$ cat src/rtl/pulse_gen_pkg.sv
// Shared types and constants for the OTDR transmit pulse-train generator.
// Holds the default configuration width, the FSM state encoding and the counter type.
package pulse_gen_pkg;

    localparam int CFG_W_DEFAULT = 8;

    typedef enum logic [1:0] {
        IDLE = 2'd0,
        HIGH = 2'd1,
        LOW  = 2'd2
    } state_t;

    typedef logic [CFG_W_DEFAULT-1:0] cnt_t;

endpackage

$ cat src/rtl/pulse_gen_edge_det.sv
// Rising-edge detector for pulse_trigger, emitting a one-cycle rise strobe.
// Build option PULSE_GEN_TRIG_SYNC_EN inserts a 2-flop synchronizer ahead of the detector.
module pulse_gen_edge_det (
    input  logic clock,
    input  logic reset_async,
    input  logic pulse_trigger,
    output logic rise
);

    logic trig_s;
    logic trig_d;

`ifdef PULSE_GEN_TRIG_SYNC_EN
    logic [1:0] sync_q;

    always_ff @(posedge clock or negedge reset_async) begin
        if (!reset_async) begin
            sync_q <= 2'b00;
        end else begin
            // NOTE: non-blocking so both stages sample the pre-edge values and act as a real shift chain.
            sync_q <= {sync_q[0], pulse_trigger};
        end
    end

    assign trig_s = sync_q[1];
`else
    assign trig_s = pulse_trigger;
`endif

    always_ff @(posedge clock or negedge reset_async) begin
        if (!reset_async) begin
            trig_d <= 1'b0;
        end else begin
            trig_d <= trig_s;
        end
    end

    // Combinational so an unsynchronized trigger starts the train on the first edge that sees it high.
    assign rise = trig_s & ~trig_d;

endmodule

$ cat src/rtl/pulse_gen.sv
// Trigger-driven pulse-train generator: N pulses of W clocks high separated by W clocks low.
// Optional build macro PULSE_GEN_TRIG_SYNC_EN synchronizes pulse_trigger (see pulse_gen_edge_det).
module pulse_gen
    import pulse_gen_pkg::*;
#(
    parameter int CFG_W = CFG_W_DEFAULT
) (
    input  logic             clock,
    input  logic             reset_async,
    input  logic             pulse_trigger,
    input  logic             acq_busy,
    input  logic [CFG_W-1:0] pulse_width,
    input  logic [CFG_W-1:0] pulse_n,
    output logic             pulse_out
);

    localparam logic [CFG_W-1:0] ONE = CFG_W'(1);

    state_t           state;
    state_t           state_nx;
    logic [CFG_W-1:0] width_cnt;
    logic [CFG_W-1:0] width_cnt_nx;
    logic [CFG_W-1:0] pulse_cnt;
    logic [CFG_W-1:0] pulse_cnt_nx;
    logic [CFG_W-1:0] width_lat;
    logic [CFG_W-1:0] width_lat_nx;
    logic             pulse_nx;
    logic             rise;
    logic             start;
    logic             width_done;
    logic             last_pulse;

    pulse_gen_edge_det u_edge_det (
        .clock         (clock),
        .reset_async   (reset_async),
        .pulse_trigger (pulse_trigger),
        .rise          (rise)
    );

    assign start = rise & ~acq_busy & (state == IDLE)
                 & (pulse_width != '0) & (pulse_n != '0);

    assign width_done = (width_cnt == '0);
    assign last_pulse = (pulse_cnt == '0);

    // State register: FSM state, counters, latched width and the registered output.
    always_ff @(posedge clock or negedge reset_async) begin
        if (!reset_async) begin
            state     <= IDLE;
            width_cnt <= '0;
            pulse_cnt <= '0;
            width_lat <= '0;
            pulse_out <= 1'b0;
        end else begin
            state     <= state_nx;
            width_cnt <= width_cnt_nx;
            pulse_cnt <= pulse_cnt_nx;
            width_lat <= width_lat_nx;
            pulse_out <= pulse_nx;
        end
    end

    // Next-state logic.
    always_comb begin
        // NOTE: default first so every path assigns state_nx and no latch is inferred.
        state_nx = state;
        unique case (state)
            IDLE: if (start) state_nx = HIGH;
            HIGH: if (width_done) state_nx = last_pulse ? IDLE : LOW;
            LOW:  if (width_done) state_nx = HIGH;
            default: state_nx = IDLE;
        endcase
    end

    // Counter updates and next output value; pulse_out simply mirrors the HIGH state one edge ahead.
    always_comb begin
        width_cnt_nx = width_cnt;
        pulse_cnt_nx = pulse_cnt;
        width_lat_nx = width_lat;
        pulse_nx     = (state_nx == HIGH);
        unique case (state)
            IDLE: begin
                if (start) begin
                    width_lat_nx = pulse_width;
                    width_cnt_nx = pulse_width - ONE;
                    pulse_cnt_nx = pulse_n - ONE;
                end
            end
            HIGH: begin
                if (!width_done) begin
                    width_cnt_nx = width_cnt - ONE;
                end else if (!last_pulse) begin
                    width_cnt_nx = width_lat - ONE;
                end
            end
            LOW: begin
                if (!width_done) begin
                    width_cnt_nx = width_cnt - ONE;
                end else begin
                    width_cnt_nx = width_lat - ONE;
                    pulse_cnt_nx = pulse_cnt - ONE;
                end
            end
            default: begin
                width_cnt_nx = '0;
                pulse_cnt_nx = '0;
            end
        endcase
    end

endmodule

$ cat config.mk
export PLATFORM = asap7
export DESIGN_NAME = pulse_gen
export DESIGN_NICKNAME = d
export VERILOG_FILES = /design/src/rtl/pulse_gen_pkg.sv /design/src/rtl/pulse_gen_edge_det.sv /design/src/rtl/pulse_gen.sv
export SDC_FILE = /design/constraint.sdc
export NUM_CORES = 1
export LEC_CHECK = 0
export ABC_CLOCK_PERIOD_IN_PS = 615
export BUFFER_PORTS_ARGS = -buffer_cell BUFx2_ASAP7_75t_R
export CAP_MARGIN = 20
export CORE_MARGIN = 1.5
export CORE_UTILIZATION = 60
export CORNER = WC
export CTS_CLUSTER_DIAMETER = 15
export DETAILED_ROUTE_END_ITERATION = 8
export HOLD_SLACK_MARGIN = 3.0
export PLACE_DENSITY = 0.8
export SETUP_SLACK_MARGIN = 50.0
export SLEW_MARGIN = 30
export SYNTH_ARGS = -nofsm -noshare
export SYNTH_HDL_FRONTEND = slang
export SYNTH_SLANG_ARGS = --single-unit
export TNS_END_PERCENT = 30
$ cat constraint.sdc
# times in ps, capacitances in fF
create_clock -name clock -period 615 [get_ports clock]
set_input_delay 0 -clock clock [delete_from_list [all_inputs] [get_ports clock]]
set_output_delay 0 -clock clock [all_outputs]
set_load 1 [all_outputs]
=== Word-level counts from Yosys, hierarchy flattened ===
Index checks and enable logic that the tools add are counted.

* Input bits: 20
* Flip-flop bits (word level): 28

* $add $sub $neg: 5
* Bitwise operators: 8
* Equality and inequality tests: 6
* Reductions and logical operators: 8
* Multiplexer cells: 13

{| class="wikitable"
|+ Operator list
! operator !! count
|-
| $mux W8 || 6
|-
| $pmux W8 S3 || 2
|-
| $sub A8 B1 Y8 const B || 5
|-
| $logic_not A8 Y1 || 2
|-
| $reduce_bool A8 Y1 || 2
|-
| $mux W2 || 4
|-
| $pmux W2 S3 || 1
|-
| $and A1 B1 Y1 || 5
|-
| $eq A2 B1 Y1 const B || 2
|-
| $ne A2 B2 Y1 const B || 2
|-
| $reduce_and A2 Y1 || 2
|-
| $ne A3 B3 Y1 const B || 1
|-
| $not A1 Y1 || 3
|-
| $reduce_and A3 Y1 || 1
|-
| $eq A2 B2 Y1 const B || 1
|-
| $logic_not A2 Y1 || 1
|}

=== Logic depth before layout (Yosys ltp) ===
Gate-level depths: netlist (run 1).

* Depth in word-level cells: 9
* Depth in mapped cells: 9
* Depth with buffers taken out: 6

=== Cells and area by module ===
A second synthesis (run 1) with hierarchy kept.

* Cells, all modules: 194
* Area, all modules: 27.119 um^2

{| class="wikitable"
|+ By module, submodules not included
! module !! area an instance (um^2) !! instances !! cells an instance !! seq. area each (um^2)
|-
| pulse_gen || 26.550 || 1 || 191 || 9.856
|-
| pulse_gen_edge_det || 0.569 || 1 || 3 || 0.379
|}

=== Worst setup path before layout (run 1) ===
Ideal clock, no wire load.

* Path type: reg-to-reg
* From: register, netlist name pulse_out
* To: register width_cnt[7]
* Stages on the path, launching flop included: 8
* Path slack: 136.8 ps
* Arrival time: 438.4 ps
* Cells stage by stage: DFFASRHQNx1 -> AND2x4 -> BUFx6f -> AO21x1 -> OR4x1 -> OR5x1 -> XNOR2x1 -> OAI22x1

{| class="wikitable"
|+ RTL lines
! what !! RTL line !! text
|-
| end signal: assignment || pulse_gen.sv:56 || <nowiki>width_cnt <= width_cnt_nx;</nowiki>
|-
| end: declaration || pulse_gen.sv:21 || <nowiki>logic [CFG_W-1:0] width_cnt;</nowiki>
|}

=== Final worst setup path (run 1) ===
* From: register state[1]
* To: register pulse_cnt[1]

* Word-level cells in the longest chain between the ends: 6
* Elaborated cells between the ends (all ways): 11
* Classes of those cells: 4 x eq/ne; 1 x mux; 4 x bitwise; 2 x reduce/logical

{| class="wikitable"
|+ Ends and longest elaborated chain
! what !! RTL line !! text
|-
| start: declaration || pulse_gen.sv:19 || <nowiki>state_t state;</nowiki>
|-
| start signal: assignment || pulse_gen.sv:55 || <nowiki>state <= state_nx;</nowiki>
|-
| $logic_not A2 Y1 || pulse_gen.sv:40, pulse_gen.sv:81 ||
|-
| $and A1 B1 Y1 || pulse_gen.sv:40 || <nowiki>assign start = rise & ~acq_busy & (state == IDLE)</nowiki>
|-
| $and A1 B1 Y1 (2 in series) || pulse_gen.sv:41 || <nowiki>& (pulse_width != '0) & (pulse_n != '0);</nowiki>
|-
| $ne A2 B2 Y1 (no source line) || n/a ||
|-
| $reduce_and A3 Y1 (no source line) || n/a ||
|-
| end signal: assignment || pulse_gen.sv:57 || <nowiki>pulse_cnt <= pulse_cnt_nx;</nowiki>
|-
| end: declaration || pulse_gen.sv:23 || <nowiki>logic [CFG_W-1:0] pulse_cnt;</nowiki>
|}

Parallel ways exist; a longest one is shown, timed or not.
A chain may end at the register's enable or synchronous reset.

==> results of run 1 <==
==> power by group through the flow <==
stage	Combinational [uW]	Sequential (uW)	Clock, uW
final	11.1	27.2	18.3
after global routing	11.6	27.2	19.6
after CTS	10.7	27.2	18.3
after detailed placement	8.07	28.1	0
after global placement	8.02	28.1	0
after floorplan	4.53	28.1	0
==> metrics by stage <==
step | instances | power, uW | hold WS, ps | setup WS (ps)
after global routing | 352 | 58.40 | 4.990 | 47.36
after floorplan | 250 | 32.67 | -28.25 | 136.8
final | 352 | 56.61 | 4.753 | 62.67
after CTS | 351 | 56.26 | 6.884 | 50.75
after detailed placement | 311 | 36.22 | 9.221 | 55.83
after global placement | 311 | 36.16 | 9.001 | 66.29
==> Yosys cell counts, types with 4 or more instances <==
library cell  count
XNOR2x2           5
AND4x1           13
AO21x1           24
OR3x1             8
AO221x1           4
BUFx2             8
OAI21x1           6
NAND2x1          11
AND3x1           15
OR2x2             4
INVx1            16
OAI22x1           9
OA21x2            7
OR4x1            12
DFFASRHQNx1      27
NOR2x1            7
BUFx3             4
AND2x2            9
AOI21x1           9
==> logic make-up (layout without fill, tap and decap cells) <==
group / after synthesis / in the layout / synth area share
other cells: 1 / 27 / 0.001447
flops: 27 / 27 / 0.3386
buf+inv: 33 / 85 / 0.07381
simple gates: 82 / 82 / 0.2542
compound gates: 72 / 72 / 0.2836
xor+xnor: 9 / 9 / 0.04824
==> per-layer routing <==
metal	global-route usage	vias up	part of all wire
M5	0.02002	0	0.027
M6	0	0	0
M1	-	947	-
M7	0	-	0
M3	0.1703	210	0.51
M2	0.1966	1406	0.34
M4	0.01450	19	0.12
==> state kept, by name, summed over array words and instances, names as in the netlist <==
register and cells:
pulse_cnt 8, pulse_out 1, state 1, u_edge_det.trig_d 1, width_cnt 8, width_lat 8
==> worst max-delay path, cell delays in order, from the launching register on <==
cell and delay, ps:
DFFASRHQNx1 141, AND2x4 61, AND4x1 102, NAND2x2 57
AOI21x1 65, OA211x2 58, AO32x1 38
==> worst max-delay path by stage <==
stage,slack [ps],end,cells after the start,startpoint
detailed placement,56,pulse_cnt[5],7,state[1]
global placement,66,pulse_cnt[5],7,state[1]
finish,63,pulse_cnt[1],6,state[1]
global route,47,pulse_cnt[3],8,state[1]
CTS,51,pulse_cnt[5],7,state[1]
floorplan,137,width_cnt[7],7,pulse_out
==> what timing repair did <==
item / 4_1_cts / 5_1_grt
endpoints found under the hold margin: 45 / 0
gates resized for setup: 0 / 0
hold buffers: 36 / 0
setup endpoints to repair: 0 / 6
setup buffers: 0 / 1
==> layout make-up <==
class | count | area (um2) | area share
tap | 50 | 1.458 | 0.04003
clock buffer | 3 | 0.2187 | 0.006005
inverter | 18 | 0.8602 | 0.02362
multi-input combinational | 163 | 17.71 | 0.4864
sequential | 27 | 10.24 | 0.2810
tie | 27 | 1.181 | 0.03243
clock inverter | 1 | 0.08748 | 0.002402
timing repair buffer | 63 | 4.666 | 0.1281
==> insert_results.sql, run 1 <==
INSERT INTO impl_metrics (metric_group, metric, value, unit) VALUES
('global_routing', 'number_of_global_route_vias_before_repair', '2281', ''),
('floorplanning', 'die_area', '101.9', 'um2'),
('sta', 'hold_violations', '0', ''),
('power_and_ir_drop', 'pwr-share-comb', '0.196', ''),
('cells_and_area', 'layout.cells.most_common_list', 'BUFx2, DFFASRHQNx1, TIEHIx1', ''),
('sta', 'worst_slew_pin_slew', '182.7', 'ps'),
('synthesis', 'yosys-top-cells-area', 'DFFASRHQNx1, AO21x1, AND4x1, AND3x1, OAI22x1', ''),
('synthesis', 'ys_seq_area_frac', '0.3386', ''),
('worst_setup_path', 'ff2ff_path_depth', '6', ''),
('power_and_ir_drop', 'power.density_cell_area', '1554', 'nW/um2'),
('synthesis', 'synth_area_leader_cell', 'DFFASRHQNx1', ''),
('worst_setup_path', 'reg2reg_to', 'pulse_cnt[1]', ''),
('route', 'drtIter0Drc', '89', ''),
('route', 'detail_route.first_pass.iterations', '2', ''),
('synthesis', 'synth_warnings', '1', ''),
('cells_and_area', 'num-nets-final', '323', ''),
('sta', 'report.final.setup_viol', '0', ''),
('synthesis', 'ys_dominant_reg_cell', 'DFFASRHQNx1', ''),
('route', 'm2Wirelength', '229', 'um'),
('cells_and_area', 'diodes', '0', ''),
('status', 'run_status', 'finished, final reports clean', ''),
('power_and_ir_drop', 'vdd_ir_drop_max', '0.0006890', 'V'),
('route', 'via_count', '2582', ''),
('floorplanning', 'placement_rows', '25', ''),
('power_and_ir_drop', 'leakage_power_figure', '0.4174', 'uW'),
('place', 'dpl_cell_area', '33.34', 'um2'),
('floorplanning', 'floorplan.die.width', '10.10', 'um'),
('power_and_ir_drop', 'power.switching', '18.94', 'uW'),
('sta', 'worst_clock_skew', '8.836', 'ps'),
('sta', 'timing.final.crit_period', '552.3', 'ps'),
('worst_setup_path', 'critical_path.startpoint_type', 'flip-flop', ''),
('synthesis', 'yosysUniqueCellTypes', '35', ''),
('synthesis', 'syn_area_per_cell', '0.1349', 'um2'),
('cells_and_area', 'layout-area-overhead-vs-synth', '20.50', '%'),
('sta', 'slew_viol_final', '0', ''),
('worst_setup_path', 'timing.critical_path.fanout_max', '14', ''),
('hold_path', 'hold_path_class', 'in -> async', ''),
('synthesis', 'synth_area', '30.22', 'um2'),
('floorplanning', 'ios', '21', ''),
('synthesis', 'syn-instance-count', '224', ''),
('global_routing', 'gr-usage-all-layers', '0.08299', ''),
('route', 'wl_m3', '344', 'um'),
('floorplanning', 'core', '47.75', 'um2'),
('worst_setup_path', 'worstSetupPathType', 'reg -> reg', ''),
('cells_and_area', 'fin_util', '0.7627', ''),
('synthesis', 'synthArstFlopShare', '1.000', ''),
('synthesis', 'synthDominantCellAreaShare', '0.3386', ''),
('route', 'totalWireLength', '674', 'um'),
('floorplanning', 'start_util', '0.6330', ''),
('route', 'route.detailed.drc', '0', ''),
('sta', 'timing.final.crit_share', '0.8981', ''),
('clocking', 'clock_sink_count', '27', ''),
('clocking', 'tritoncts_clock_tree', 'built', ''),
('cells_and_area', 'mostFrequentLayoutCell', 'BUFx2', ''),
('clocking', 'cts.path.max_buffers', '2', ''),
('place', 'numPortBuffers', '20', ''),
('route', 'dr_vias_cell', '7.335', ''),
('cells_and_area', 'fillCellCount', '259', ''),
('synthesis', 'synth-seq-cells', '27', ''),
('power_and_ir_drop', 'share_seq_of_total_power', '0.481', ''),
('power_and_ir_drop', 'p_int', '37.25', 'uW'),
('clocking', 'cts_buffers', '3', ''),
('worst_setup_path', 'setup.worst_path.end_class', 'flip-flop', ''),
('sta', 'slew_headroom', '0.4291', ''),
('global_routing', 'overflow', '0', ''),
('clocking', 'clkLatencyLatePin', '81', 'ps'),
('place', 'place.gp.congestion', '0.5286', ''),
('sta', 'tns', '0', 'ps'),
('global_routing', 'pin_count_of_the_biggest_net_entering_global_routing', '28', ''),
('clocking', 'root_buffer', 'BUFx2', ''),
('route', 'm4_length', '82', 'um');
Note: power is estimated with default switching activity, not from simulation.
==> inputs of run 2 (changes only) <==
- PLACE_DENSITY: 0.8 -> 0.82
- SLEW_MARGIN: 30 -> default
==> run 2 against run 1 <==
Effect of this change:
- via count fell by 3.9%
- setup slack worse by 8.8 ps
- clock power shrank 9%
- critical path depth grew 1
- first-iteration DRC count fell by 39%
- count of clock-buffer cells in the layout is 1 higher
- hold slack gained 3.7 ps
==> insert_results.sql, run 2 (synthesized netlist as in run 1, its figures left out) <==
INSERT INTO impl_metrics (metric_group, metric, value, unit) VALUES
('floorplanning', 'start_util', '0.6330', ''),
('route', 'drtIter0Drc', '54', ''),
('cells_and_area', 'layout.cells.most_common_list', 'BUFx2, DFFASRHQNx1, TIEHIx1', ''),
('clocking', 'cts.path.max_buffers', '2', ''),
('global_routing', 'grt_first_pass_wirelength', '1.050', 'mm'),
('cells_and_area', 'layout.cell_area.non_filler', '36.28', 'um2'),
('route', 'm2Wirelength', '222', 'um'),
('route', 'route.detailed.drc', '0', ''),
('floorplanning', 'floorplan.die.width', '10.10', 'um'),
('clocking', 'clkLatencyLatePin', '75', 'ps'),
('floorplanning', 'height_of_the_chip', '10.10', 'um'),
('clocking', 'tritoncts_clock_tree', 'built', ''),
('sta', 'hold_violations', '0', ''),
('route', 'dr_vias_cell', '7.071', ''),
('hold_path', 'critical_hold_path_startpoint', 'pulse_n[5]', ''),
('worst_setup_path', 'timing.critical_path.fanout_max', '15', ''),
('clocking', 'root_buffer', 'BUFx2', ''),
('global_routing', 'overflow', '0', ''),
('sta', 'timing.final.crit_period', '561.1', 'ps'),
('clocking', 'clock_sink_count', '27', ''),
('route', 'post_drt_wl_per_cell', '1.849', 'um'),
('cells_and_area', 'num-nets-final', '322', ''),
('clocking', 'ctsHtreeMaxLevel', '1', ''),
('route', 'detail_route.first_pass.iterations', '4', ''),
('sta', 'unrepaired_setup_endpoints_after_global_routing', 'yes', ''),
('place', 'dpl_cell_area', '33.27', 'um2'),
('sta', 'slew_viol_final', '0', ''),
('cells_and_area', 'mostFrequentLayoutCell', 'BUFx2', ''),
('cells_and_area', 'drive_gt1_frac', '0.3522', ''),
('route', 'totalWireLength', '649', 'um'),
('sta', 'max_freq', '1782', 'MHz'),
('power_and_ir_drop', 'leakage_power_figure', '0.4138', 'uW'),
('global_routing', 'pin_count_of_the_biggest_net_entering_global_routing', '28', ''),
('worst_setup_path', 'cp.required', '671', 'ps'),
('route', 'wl_m3', '313', 'um'),
('power_and_ir_drop', 'power.total', '54.91', 'uW'),
('worst_setup_path', 'critical_path.startpoint_type', 'flip-flop', ''),
('sta', 'slew_headroom', '0.4324', ''),
('floorplanning', 'ios', '21', ''),
('cells_and_area', 'reg_top3', 'pulse_cnt: 8 flops, width_cnt: 8 flops, width_lat: 8 flops', ''),
('cells_and_area', 'layout-area-overhead-vs-synth', '20.02', '%'),
('cells_and_area', 'diodes', '0', ''),
('route', 'via_count', '2482', ''),
('power_and_ir_drop', 'vdd_ir_drop_max', '0.0006494', 'V'),
('hold_path', 'hold_path_class', 'in -> reg', ''),
('floorplanning', 'die_area', '101.9', 'um2'),
('place', 'post-place-cells', '310', ''),
('place', 'hpwl', '474.7', 'um'),
('sta', 'worst_slew_pin_slew', '181.6', 'ps'),
('worst_setup_path', 'crit-reg2reg-launch', 'pulse_out', ''),
('worst_setup_path', 'setup.worst_path.end_class', 'flip-flop', ''),
('cells_and_area', 'layout.cells.non_filler', '351', ''),
('sta', 'report.final.setup_viol', '0', ''),
('worst_setup_path', 'critPathArrivalTime', '617', 'ps'),
('place', 'place.gp.congestion', '0.5295', ''),
('sta', 'worst_clock_skew', '8.474', 'ps'),
('sta', 'tns', '0', 'ps'),
('power_and_ir_drop', 'power.density_cell_area', '1514', 'nW/um2'),
('floorplanning', 'placement_rows', '25', ''),
('floorplanning', 'core', '47.75', 'um2'),
('worst_setup_path', 'cp-startpoint', 'pulse_out', ''),
('place', 'numPortBuffers', '20', ''),
('run', 'drv_cap', '0', ''),
('route', 'm4_length', '91', 'um'),
('global_routing', 'gr-usage-all-layers', '0.07939', ''),
('sta', 'timing.final.crit_share', '0.9124', ''),
('global_routing', 'number_of_global_route_vias_before_repair', '2227', ''),
('clocking', 'path_clk_slew', '66', 'ps'),
('clocking', 'cts_buffers', '3', ''),
('sta', 'holdWs', '8.483', 'ps'),
('worst_setup_path', 'worstSetupPathType', 'reg -> reg', ''),
('route', 'ant_nets', '0', ''),
('status', 'run_status', 'finished, final reports clean', '');
-- run 2: worst paths after layout --
| check | to | depth (start not counted) | slack (ps) |
|---|---|---|---|
| max | pulse_cnt[3] | 7 | 54 |
| max reg2reg | pulse_cnt[3] | 7 | 54 |
| min | pulse_cnt[6] | 5 | 8 |
| min reg2reg | pulse_cnt[0] | 1 | 87 |
| min in group asynchronous | pulse_cnt[6] | 4 | 9 |
| max in group asynchronous | pulse_cnt[4] | 4 | 552 |
-- run 2: stage by stage --
stage | worst slack, ps | utilization
after floorplan | 136.8 | -
after global placement | 75.05 | 0.6968
after detailed placement | 61.89 | 0.6968
after CTS | 60.20 | 0.7533
after global routing | 43.59 | 0.7597
final | 53.87 | 0.7597
-- run 2: power breakdown --
group,internal (uW),switching (uW),total [uW]
clock network,5.18,11.5,16.7
registers,27.1,0.0219,27.2
logic,5.35,5.28,11.0
total,37.7,16.8,54.9
-- run 2: final cells by class --
type / instances / area (um2)
inverter: 18 / 0.8602
sequential: 27 / 10.24
timing repair buffer: 62 / 4.534
tap: 50 / 1.458
fill: 248 / 11.47
tie: 27 / 1.181
multi-input combinational: 163 / 17.71
clock buffer: 4 / 0.2916
-- run 2: per-layer routing --
layer / vias to the layer above / part of all wire / global-route usage
M7: - / 0 / 0
M6: 0 / 0 / 0
M5: 0 / 0.031 / 0.01835
M4: 21 / 0.14 / 0.01773
M3: 200 / 0.48 / 0.1548
M2: 1316 / 0.34 / 0.1949
M1: 945 / - / -
-- run 2: critical path: stages, from the launching register on --
cell and delay (ps):
DFFASRHQNx1 141, BUFx2 76, NAND2x1 78, AOI221x1 88, BUFx2 54, XNOR2x2 43, AND3x1 36, AO21x1 26
-- run 2: what timing repair did --
action,in CTS,in global routing
resized for setup,0,0
endpoints found under the setup margin,0,3
endpoints found under the hold margin,43,1
setup buffers,0,3
hold buffers,33,1
==> inputs of run 3 (changes only) <==
- ABC_AREA: default -> 1
- CORE_UTILIZATION: 60 -> 61
- CTS_BUF_LIST: default -> BUFx8_ASAP7_75t_R
- PLACE_DENSITY: 0.82 -> 0.83
==> run 3 against run 2 <==
Effect of this change:
- synthesized area is 1.7% higher
- die area hardly changed
- sequential share of layout area is 0.27 points higher
- flip-flop and latch count stayed put
- core utilization is 0.73 points lower
- fmax is 6.0% higher
- setup slack better by 32 ps
- final area is 0.96% lower
- first-iteration DRC count is 65% lower
- count of clock-buffer cells in the layout is 1 lower
- global-route usage is 0.70 points lower
==> insert_results.sql, run 3 <==
INSERT INTO impl_metrics (metric_group, metric, value, unit) VALUES
('status', 'run_status', 'finished, final reports clean', ''),
('sta', 'worst_clock_skew', '3.728', 'ps'),
('sta', 'slew_headroom', '0.4506', ''),
('synthesis', 'synth_warnings', '1', ''),
('route', 'detail_route.first_pass.iterations', '2', ''),
('worst_setup_path', 'worst_stage_delay_on_the_critical_path', '147', 'ps'),
('synthesis', 'synthArstFlopShare', '1.000', ''),
('clocking', 'cts_buffers', '3', ''),
('synthesis', 'yosysUniqueCellTypes', '30', ''),
('global_routing', 'number_of_global_route_vias_before_repair', '2057', ''),
('worst_setup_path', 'cp.required', '649', 'ps'),
('sta', 'timing.final.crit_share', '0.8607', ''),
('clocking', 'path_clk_slew', '27', 'ps'),
('route', 'ant_nets', '0', ''),
('cells_and_area', 'layout-area-overhead-vs-synth', '16.83', '%'),
('sta', 'report.final.setup_viol', '0', ''),
('power_and_ir_drop', 'p_int', '148.4', 'uW'),
('sta', 'tns', '0', 'ps'),
('floorplanning', 'floorplan.die.width', '10.10', 'um'),
('floorplanning', 'die_area', '102.0', 'um2'),
('global_routing', 'pin_count_of_the_biggest_net_entering_global_routing', '28', ''),
('cells_and_area', 'reg_top3', 'pulse_cnt: 8 flops, width_cnt: 8 flops, width_lat: 8 flops', ''),
('sta', 'hold_violations', '0', ''),
('place', 'place_worst_setup_slack', '87.06', 'ps'),
('route', 'post_drt_wl_per_cell', '1.626', 'um'),
('floorplanning', 'core', '47.75', 'um2'),
('cells_and_area', 'drive_gt1_frac', '0.2617', ''),
('clocking', 'cts.path.max_buffers', '2', ''),
('clocking', 'clock_sink_count', '27', ''),
('floorplanning', 'start_util', '0.6440', ''),
('worst_setup_path', 'reg2reg_to', 'width_cnt[4]', ''),
('place', 'numPortBuffers', '20', ''),
('sta', 'timing.final.crit_period', '529.3', 'ps'),
('power_and_ir_drop', 'switching_share', '0.4491', ''),
('cells_and_area', 'mostFrequentLayoutCell', 'BUFx2', ''),
('power_and_ir_drop', 'power.density_cell_area', '7516', 'nW/um2'),
('worst_setup_path', 'timing.critical_path.fanout_max', '11', ''),
('cells_and_area', 'layout.cells.most_common_list', 'BUFx2, INVx1, DFFASRHQNx1, TIEHIx1, NOR2x1', ''),
('synthesis', 'syn-instance-count', '237', ''),
('worst_setup_path', 'ff2ff_path_depth', '7', ''),
('synthesis', 'synth_area_leader_cell', 'DFFASRHQNx1', ''),
('route', 'via_count', '2272', ''),
('route', 'm4_length', '47', 'um'),
('worst_setup_path', 'critical_path_cell_by_cell', 'NAND2x2 -> OR3x1 -> NOR2x2 -> AOI21x1 -> NOR3x1 -> INVx2 -> OAI22x1', ''),
('power_and_ir_drop', 'share_seq_of_total_power', '0.345', ''),
('synthesis', 'synth-seq-cells', '27', ''),
('worst_setup_path', 'setup.worst_path.end_class', 'flip-flop', ''),
('synthesis', 'top_post_synthesis_cells_by_count', 'INVx1, DFFASRHQNx1, NOR2x1, NAND2x1, AO21x1', ''),
('route', 'route.detailed.drc', '0', ''),
('place', 'place.gp.congestion', '0.5300', ''),
('route', 'drtIter0Drc', '19', ''),
('worst_setup_path', 'crit_slowest_cell', 'DFFASRHQNx1', ''),
('power_and_ir_drop', 'power.total', '270.0', 'uW'),
('route', 'wl_m3', '284', 'um'),
('synthesis', 'yosys-top-cells-area', 'DFFASRHQNx1, NOR2x1, NAND2x1, OAI21x1, AO21x1', ''),
('run', 'drv_cap', '0', ''),
('floorplanning', 'ios', '21', ''),
('worst_setup_path', 'critical_path.startpoint_type', 'flip-flop', ''),
('clocking', 'clkLatencyLatePin', '66', 'ps'),
('route', 'totalWireLength', '566', 'um'),
('sta', 'postLayoutSetupSlackWorst', '85.65', 'ps'),
('hold_path', 'hold_path_class', 'in -> async', ''),
('cells_and_area', 'fillCellCount', '257', ''),
('sta', 'slew_viol_final', '0', ''),
('clocking', 'ctsHtreeMaxLevel', '1', ''),
('worst_setup_path', 'critPathArrivalTime', '563', 'ps'),
('worst_setup_path', 'worstSetupPathType', 'reg -> reg', ''),
('clocking', 'root_buffer', 'BUFx8', ''),
('synthesis', 'syn_area_per_cell', '0.1297', 'um2'),
('sta', 'unrepaired_setup_endpoints_after_global_routing', 'no', ''),
('synthesis', 'ys_dominant_reg_cell', 'DFFASRHQNx1', ''),
('power_and_ir_drop', 'vdd_ir_drop_max', '0.002505', 'V'),
('global_routing', 'grt_first_pass_wirelength', '953', 'um'),
('synthesis', 'synthDominantCellAreaShare', '0.3329', ''),
('worst_setup_path', 'worst-r2r-setup-slack', '86', 'ps'),
('sta', 'worst_slew_pin_slew', '175.8', 'ps'),
('cells_and_area', 'num-nets-final', '319', ''),
('power_and_ir_drop', 'leakage_power_figure', '0.3047', 'uW'),
('sta', 'max_freq', '1889', 'MHz'),
('cells_and_area', 'diodes', '0', ''),
('place', 'hpwl', '457.9', 'um'),
('synthesis', 'ys_seq_area_frac', '0.3329', ''),
('clocking', 'number_of_buffers_inserted_by_post_cts_setup_repair', '0', ''),
('power_and_ir_drop', 'pwr-share-comb', '0.560', ''),
('power_and_ir_drop', 'power.switching', '121.3', 'uW'),
('synthesis', 'synth_area', '30.75', 'um2'),
('route', 'dr_vias_cell', '6.529', ''),
('global_routing', 'overflow', '0', ''),
('clocking', 'tritoncts_clock_tree', 'built', ''),
('power_and_ir_drop', 'share_clk_of_total_power', '0.095', ''),
('floorplanning', 'height_of_the_chip', '10.10', 'um'),
('global_routing', 'gr-usage-all-layers', '0.07243', ''),
('route', 'm2Wirelength', '214', 'um'),
('worst_setup_path', 'crit-reg2reg-launch', 'pulse_out', ''),
('synthesis', 'synthMostInstantiatedCell', 'INVx1', ''),
('floorplanning', 'placement_rows', '25', '');
==> run 3: logic make-up (layout without fill, tap and decap cells) <==
kind of cell / count (synthesis) / count (layout) / share of synthesized area
buffers and inverters: 38 / 73 / 0.06970
XOR/XNOR: 6 / 6 / 0.03129
other: 1 / 27 / 0.001422
flip-flops: 27 / 27 / 0.3329
AND/OR/NAND/NOR: 104 / 104 / 0.3452
AO/OA/AOI/OAI: 61 / 61 / 0.2195
==> run 3: area by class of cell <==
class | instances | area (um2) | share of cell area
inverter | 33 | 1.516 | 0.04221
sequential | 27 | 10.24 | 0.2849
clock inverter | 1 | 0.05832 | 0.001623
tap | 50 | 1.458 | 0.04058
tie | 27 | 1.181 | 0.03287
clock buffer | 3 | 0.5249 | 0.01461
multi-input combinational | 171 | 18.33 | 0.5101
timing repair buffer | 36 | 2.624 | 0.07305
==> run 3: power by group through the flow <==
stage / logic, uW / clock network (uW) / registers [uW]
detailed placement: 150 / 0 / 94.0
global placement: 147 / 0 / 93.3
CTS: 151 / 26.0 / 93.0
floorplan: 141 / 0 / 86.4
global route: 159 / 27.3 / 94.6
finish: 151 / 25.7 / 93.1
==> run 3: critical path, delay by kind of cell (launching register included) <==
kind            cells  cell delay, ps
compound gates      2              78
buf+inv             1              42
flops               1             147
simple gates        4             227
==> run 3: worst max path at each step <==
| stage | start | endpoint | cells past startpoint |
|---|---|---|---|
| floorplan | width_cnt[2] | width_cnt[7] | 10 |
| global placement | state[1] | pulse_cnt[5] | 7 |
| detailed placement | pulse_out | width_cnt[4] | 7 |
| CTS | pulse_out | width_cnt[4] | 7 |
| global route | pulse_out | width_cnt[4] | 7 |
| finish | pulse_out | width_cnt[4] | 7 |
==> run 3: stage by stage <==
step	util	std cells	hold slack [ps]	area (um2)
after floorplan	-	263	-28.25	31.89
after global placement	0.7173	329	9.813	34.25
after detailed placement	0.7173	329	9.887	34.25
after CTS	0.7524	348	4.709	35.93
after global routing	0.7524	348	5.865	35.93
final	0.7524	348	3.640	35.93
==> run 3: what timing repair did <==
action,in CTS,in global routing
endpoints found under the hold margin,38,0
gates resized for setup,0,0
hold buffers,15,0
==> run 3: layer usage <==
layer / GRT usage / share of wire / up-vias
M7: 0 / 0 / -
M6: 0 / 0 / 0
M5: 0.01877 / 0.035 / 0
M4: 0.02095 / 0.083 / 20
M3: 0.1457 / 0.50 / 142
M2: 0.1659 / 0.38 / 1235
M1: - / - / 875
